File: config.mk
export PLATFORM = asap7
export DESIGN_NAME = prog_loader
export DESIGN_NICKNAME = d
export VERILOG_FILES = /design/src/rtl/prog_loader.sv
export SDC_FILE = /design/constraint.sdc
export NUM_CORES = 1
export LEC_CHECK = 0
export BUFFER_PORTS_ARGS = -buffer_cell BUFx4_ASAP7_75t_R
export CORE_MARGIN = 2.5
export CORE_UTILIZATION = 30
export CORNER = BC
export CTS_BUF_LIST = BUFx8_ASAP7_75t_R
export DETAILED_ROUTE_END_ITERATION = 16
export GPL_TIMING_DRIVEN = 0
export PLACE_DENSITY = 0.58
export RECOVER_POWER = 100
export SYNTH_ARGS = -nofsm -noshare
export SYNTH_HDL_FRONTEND = slang
export SYNTH_SLANG_ARGS = --single-unit
File: constraint.sdc
# times in ps, capacitances in fF
create_clock -name clk -period 237 [get_ports clk]
set_clock_uncertainty 20 [all_clocks]
set_input_delay 11.85 -clock clk [delete_from_list [all_inputs] [get_ports clk]]
set_output_delay 11.85 -clock clk [all_outputs]
set_load 5 [all_outputs]
File: src/rtl/prog_loader.sv
// Boot-time program loader: receives a byte stream, packs big-endian 16-bit
// words, writes them to instruction memory from address 0 upward, verifies a
// trailing XOR checksum word and releases the processor hold only on success.
module prog_loader #(
  parameter int ADDR_W = 5,
  parameter int DATA_W = 16,
  parameter int DEPTH  = 32
) (
  input  logic              clk,
  input  logic              proc_rst,
  input  logic              load_start,
  input  logic [ADDR_W:0]   load_len,
  input  logic [7:0]        byte_in,
  input  logic              byte_valid,
  output logic              byte_ready,
  output logic [ADDR_W-1:0] mem_addr,
  output logic [DATA_W-1:0] mem_data_out,
  output logic              mem_write,
  output logic              cpu_hold,
  output logic              load_done,
  output logic              load_err
);

  typedef enum logic [2:0] {
    IDLE   = 3'd0,
    HI     = 3'd1,
    LO     = 3'd2,
    WRITE  = 3'd3,
    CHK_HI = 3'd4,
    CHK_LO = 3'd5,
    VERIFY = 3'd6,
    DONE   = 3'd7
  } state_t;

  state_t            state_r;
  logic [ADDR_W:0]   len_r;
  logic [ADDR_W-1:0] addr_r;
  logic [DATA_W-1:0] chk_r;
  logic [7:0]        hi_r;
  logic [7:0]        lo_r;
  logic              transfer_s;
  logic              last_word_s;

  // Running checksum: fold one payload word into the accumulated XOR.
  function automatic logic [DATA_W-1:0] chk_step(input logic [DATA_W-1:0] acc,
                                                 input logic [DATA_W-1:0] word);
    return acc ^ word;
  endfunction

  // A load length is usable only if it is nonzero and fits the memory.
  function automatic logic len_ok(input logic [ADDR_W:0] len);
    return (len != {(ADDR_W+1){1'b0}}) && (len <= (ADDR_W+1)'(DEPTH));
  endfunction

  // Handshake and write strobe are pure decodes of the state register, so
  // byte_valid never reaches byte_ready combinationally.
  assign byte_ready  = (state_r == HI) || (state_r == LO) ||
                       (state_r == CHK_HI) || (state_r == CHK_LO);
  assign mem_write   = (state_r == WRITE);
  assign transfer_s  = byte_valid & byte_ready;
  assign last_word_s = ({1'b0, addr_r} == (len_r - (ADDR_W+1)'(1)));

  // Loader sequencer: state, datapath registers and registered status outputs.
  always_ff @(posedge clk or negedge proc_rst) begin
    if (!proc_rst) begin
      state_r      <= IDLE;
      len_r        <= '0;
      addr_r       <= '0;
      chk_r        <= '0;
      hi_r         <= 8'h00;
      lo_r         <= 8'h00;
      mem_addr     <= '0;
      mem_data_out <= '0;
      cpu_hold     <= 1'b1;
      load_done    <= 1'b0;
      load_err     <= 1'b0;
    end else begin
      case (state_r)
        IDLE, DONE: begin
          if (load_start) begin
            if (len_ok(load_len)) begin
              len_r     <= load_len;
              addr_r    <= '0;
              chk_r     <= '0;
              load_done <= 1'b0;
              load_err  <= 1'b0;
              cpu_hold  <= 1'b1;
              state_r   <= HI;
            end else begin
              load_err  <= 1'b1;
              load_done <= 1'b0;
              cpu_hold  <= 1'b1;
              state_r   <= IDLE;
            end
          end else begin
            state_r <= state_r;
          end
        end
        HI: begin
          if (transfer_s) begin
            hi_r    <= byte_in;
            state_r <= LO;
          end else begin
            state_r <= HI;
          end
        end
        LO: begin
          // Present address and data for the single WRITE cycle that follows.
          if (transfer_s) begin
            lo_r         <= byte_in;
            mem_addr     <= addr_r;
            mem_data_out <= {hi_r, byte_in};
            state_r      <= WRITE;
          end else begin
            state_r <= LO;
          end
        end
        WRITE: begin
          chk_r <= chk_step(chk_r, {hi_r, lo_r});
          if (last_word_s) begin
            state_r <= CHK_HI;
          end else begin
            addr_r  <= addr_r + ADDR_W'(1);
            state_r <= HI;
          end
        end
        CHK_HI: begin
          if (transfer_s) begin
            hi_r    <= byte_in;
            state_r <= CHK_LO;
          end else begin
            state_r <= CHK_HI;
          end
        end
        CHK_LO: begin
          if (transfer_s) begin
            lo_r    <= byte_in;
            state_r <= VERIFY;
          end else begin
            state_r <= CHK_LO;
          end
        end
        VERIFY: begin
          if (chk_r == {hi_r, lo_r}) begin
            load_done <= 1'b1;
            cpu_hold  <= 1'b0;
            state_r   <= DONE;
          end else begin
            load_err  <= 1'b1;
            cpu_hold  <= 1'b1;
            state_r   <= IDLE;
          end
        end
        default: begin
          cpu_hold <= 1'b1;
          state_r  <= IDLE;
        end
      endcase
    end
  end

endmodule

==> flow_summary.yaml <==
outcome:
  status: "finished clean"
power_and_ir_drop:
  cellLeakagePower_nw: 38.9
  peakVddDrop_uv: 7230
  p_per_area_nw_per_um2: 41300
drt:
  routed.top_layer: "M5"
  drtIter0Drc: 52
  drc_errors: 0
  wl_m3_um: 534
  wl_m2_um: 489
  wl_mm: 1.15
  wl_m4_um: 88
  vias: 3946
  ant_nets: 0
  viasPerCell: 5.90
  drt-pass1-iter-count: 4
  wire_per_inst_um: 1.72
final_layout:
  fin_util_pct: 41.3
  area_growth_pct: 34.6
  fillers: 885
  n_antenna_cell: 0
  final_nets: 584
  drive_gt1_share_pct: 44.3
sta:
  holdWs_ps: 3.14
  rsz0062_at_grt: "yes"
  worst_slew_pin_slew_ps: 238
  period_share_pct: 99.9
  final-hold-violation-count: 0
  relSlewSlack_pct: 25.6
  fmax_ghz: 4.23
  drv_slew: 0
  fin_crit_ps: 237
  setup-violations-final: 0
worst_setup_path:
  end_kind: "flop"
  r2r-start: "len_r[3]"
  critPathMaxStageDelay_ps: 55
  crit_fanout: 8
  worstPathArrival_ps: 243
  crit_chain: "XOR2x2, AND5x1, OA33x2, AO21x1, BUFx6f, OA211x2, AO21x2"
  worstPathRequired_ps: 244
  worst-setup-path-type: "flop to flop"
  crit_path_top_delay_cell: "DFFASRHQNx1"
  startpoint: "len_r[3]"
  worst_setup_path_start_kind: "flop"
floorplan:
  start_util_pct: 30.7
  die_x_um: 18.5
  core_um2: 178
  rows: 49
  io_pins: 44
  dieArea_um2: 342
  die_h_um: 18.5
cts:
  cts_made_buffers: 9
  cts.sinks: 70
  clock_path_buffers: 2
  cts_htree_levels: 3
  tritoncts: "done"
  clk_latency_ps: 42
  cts_root_buf: "BUFx8"
  clkTransAtPathRegs_ps: 12
synth:
  ys_seq_area_share_pct: 48.5
  yosysTopAreaCellShare_pct: 48.5
  avgSynthCellArea_um2: 0.150
  async_flop_share_pct: 100
  yosys.area.top_type: "DFFASRHQNx1"
  ys_top_cells_by_area: "DFFASRHQNx1 (49%), OA21x2 (8.6%), AO21x1 (7.2%)"
  synth_cell_types: 35
  yosysWarnings: 1
  syn_inst: 364
  synth_area_um2: 54.7
  synth_ff_type: "DFFASRHQNx1"
  ys_seq_elements: 70
global_route:
  gr-total-overflow: 0
  grt_max_degree: 70
  grt_usage_pct: 4.15
  grt_pass1_wl_mm: 1.84
  grt_pass1_vias: 3651
placement:
  portBuffers: 43
  dp_hpwl_um: 817
  gp_congestion: 0.515
worst_hold_path:
  hold_class: "primary input to flop"
  min-delay-start: "load_start"
run:
  drv_cap: 0
-- power by group --
group,leakage [nW],switching [mW],internal (mW)
registers,8.24,0.191,0.757
logic,28.8,0.743,0.951
clock network,1.95,0.176,0.220
total,38.9,1.11,1.93
-- sequential cells by signal, indices dropped and copies added, names as in the netlist --
| signal | count |
|---|---|
| mem_addr | 5 |
| hi_r | 8 |
| load_done | 1 |
| lo_r | 8 |
| chk_r | 16 |
| load_err | 1 |
| addr_r | 5 |
| cpu_hold | 1 |
| mem_data_out | 16 |
| state_r | 3 |
| len_r | 6 |
-- repair_timing --
action,4_1_cts,5_1_grt
hold buffers,53,0
pin swaps,11,6
endpoints found under the hold margin,104,0
setup buffers,20,8
setup endpoints to repair,40,12
gates resized for setup,6,3
-- worst max-delay path: cells and delay by family, from the launching register on --
| kind | cells | cell delay [ps] |
|---|---|---|
| AO/OA/AOI/OAI | 4 | 73 |
| flip-flops | 1 | 55 |
| XOR/XNOR | 1 | 31 |
| AND/OR/NAND/NOR | 1 | 27 |
| buffers and inverters | 1 | 16 |
-- routing by layer --
layer	vias to the layer above	GRT usage [%]
M1	1537	-
M3	154	7.64
M5	0	1.48
M2	2225	9.48
M6	0	0
M4	30	1.74
M7	-	0
-- placed cells by master, fill, tap and decap left out, types with 2 or more instances in the layout --
cell / netlist / layout
INVx4: 0 / 3
NOR2x1: 14 / 13
AND3x1: 4 / 4
INVx2: 1 / 3
AND5x1: 2 / 2
OA21x2: 46 / 46
OAI21x1: 20 / 20
AND4x1: 3 / 3
OA211x2: 4 / 4
BUFx2: 11 / 63
XNOR2x1: 2 / 2
OR4x1: 2 / 2
AO21x1: 45 / 45
XOR2x1: 2 / 2
OR5x1: 4 / 4
BUFx4: 0 / 43
INVx1: 39 / 38
AND2x2: 10 / 10
XNOR2x2: 3 / 3
NAND2x1: 31 / 31
BUFx6f: 6 / 8
TIEHIx1: 1 / 70
OR2x2: 5 / 5
BUFx8: 0 / 11
AND4x2: 2 / 2
DFFASRHQNx1: 70 / 70
BUFx3: 1 / 27
OR3x1: 9 / 9
AND2x4: 2 / 2
XOR2x2: 16 / 16
-- cell type report --
type	count	area [µm²]	share of cell area, %
Tie cell	70	3.06	4.16
Timing Repair Buffer	124	10.7	14.5
Multi-Input combinational cell	233	24.4	33.1
Tap cell	98	2.86	3.89
Clock inverter	5	0.394	0.535
Buffer	18	1.92	2.62
Inverter	40	1.78	2.42
Clock buffer	11	1.92	2.62
Sequential cell	70	26.5	36.1
-- path summary, 6_finish.rpt --
check | end | slack (ps) | cells past startpoint
setup / recovery | addr_r[4] | 0.3 | 7
hold / removal | cpu_hold | 3 | 4
setup reg to reg | addr_r[4] | 0.3 | 7
hold reg to reg | load_done | 19 | 1
max in group asynchronous | mem_data_out[7] | 88 | 6
min in group asynchronous | cpu_hold | 4 | 6
-- logic make-up (layout without fill, tap and decap cells) --
kind of cell               after synthesis  count (layout)  share of synthesized area, %
DFF                                     70              70                          48.5
buffers and inverters                   60             198                          6.88
AOI/OAI and AO/OA                      118             118                          21.7
other                                    1              70                        0.0800
xor gates and xnor gates                23              23                          6.86
and+or+nand+nor                         91              91                          15.7
adders and majority gates                1               1                         0.240
-- cells in the mapped netlist, types with 3 or more instances --
| master | number |
|---|---|
| OA21x2 | 46 |
| XNOR2x2 | 3 |
| AND3x1 | 4 |
| XOR2x2 | 16 |
| INVx1 | 39 |
| OAI21x1 | 20 |
| AO21x1 | 45 |
| AND2x2 | 10 |
| OR3x1 | 9 |
| BUFx2 | 11 |
| OR5x1 | 4 |
| DFFASRHQNx1 | 70 |
| NAND2x1 | 31 |
| AND4x1 | 3 |
| OR2x2 | 5 |
| BUFx6f | 6 |
| NOR2x1 | 14 |
| OA211x2 | 4 |
-- through the flow --
stage          instance area [µm²]  cells  total power, mW  TNS, ps  setup WS (ps)
6_report                      73.6    669             3.04        0          0.335
5_1_grt                       73.6    669             3.15    -30.9          -4.92
4_1_cts                       72.9    662             3.02    -11.2          -3.59
3_5_place_dp                  64.9    574             2.49     -249          -17.9
3_3_place_gp                  64.9    574             2.47     -191          -17.9
2_1_floorplan                 57.7    433             2.20    -1.12         -0.586
Power figures use the tool's default switching activity.
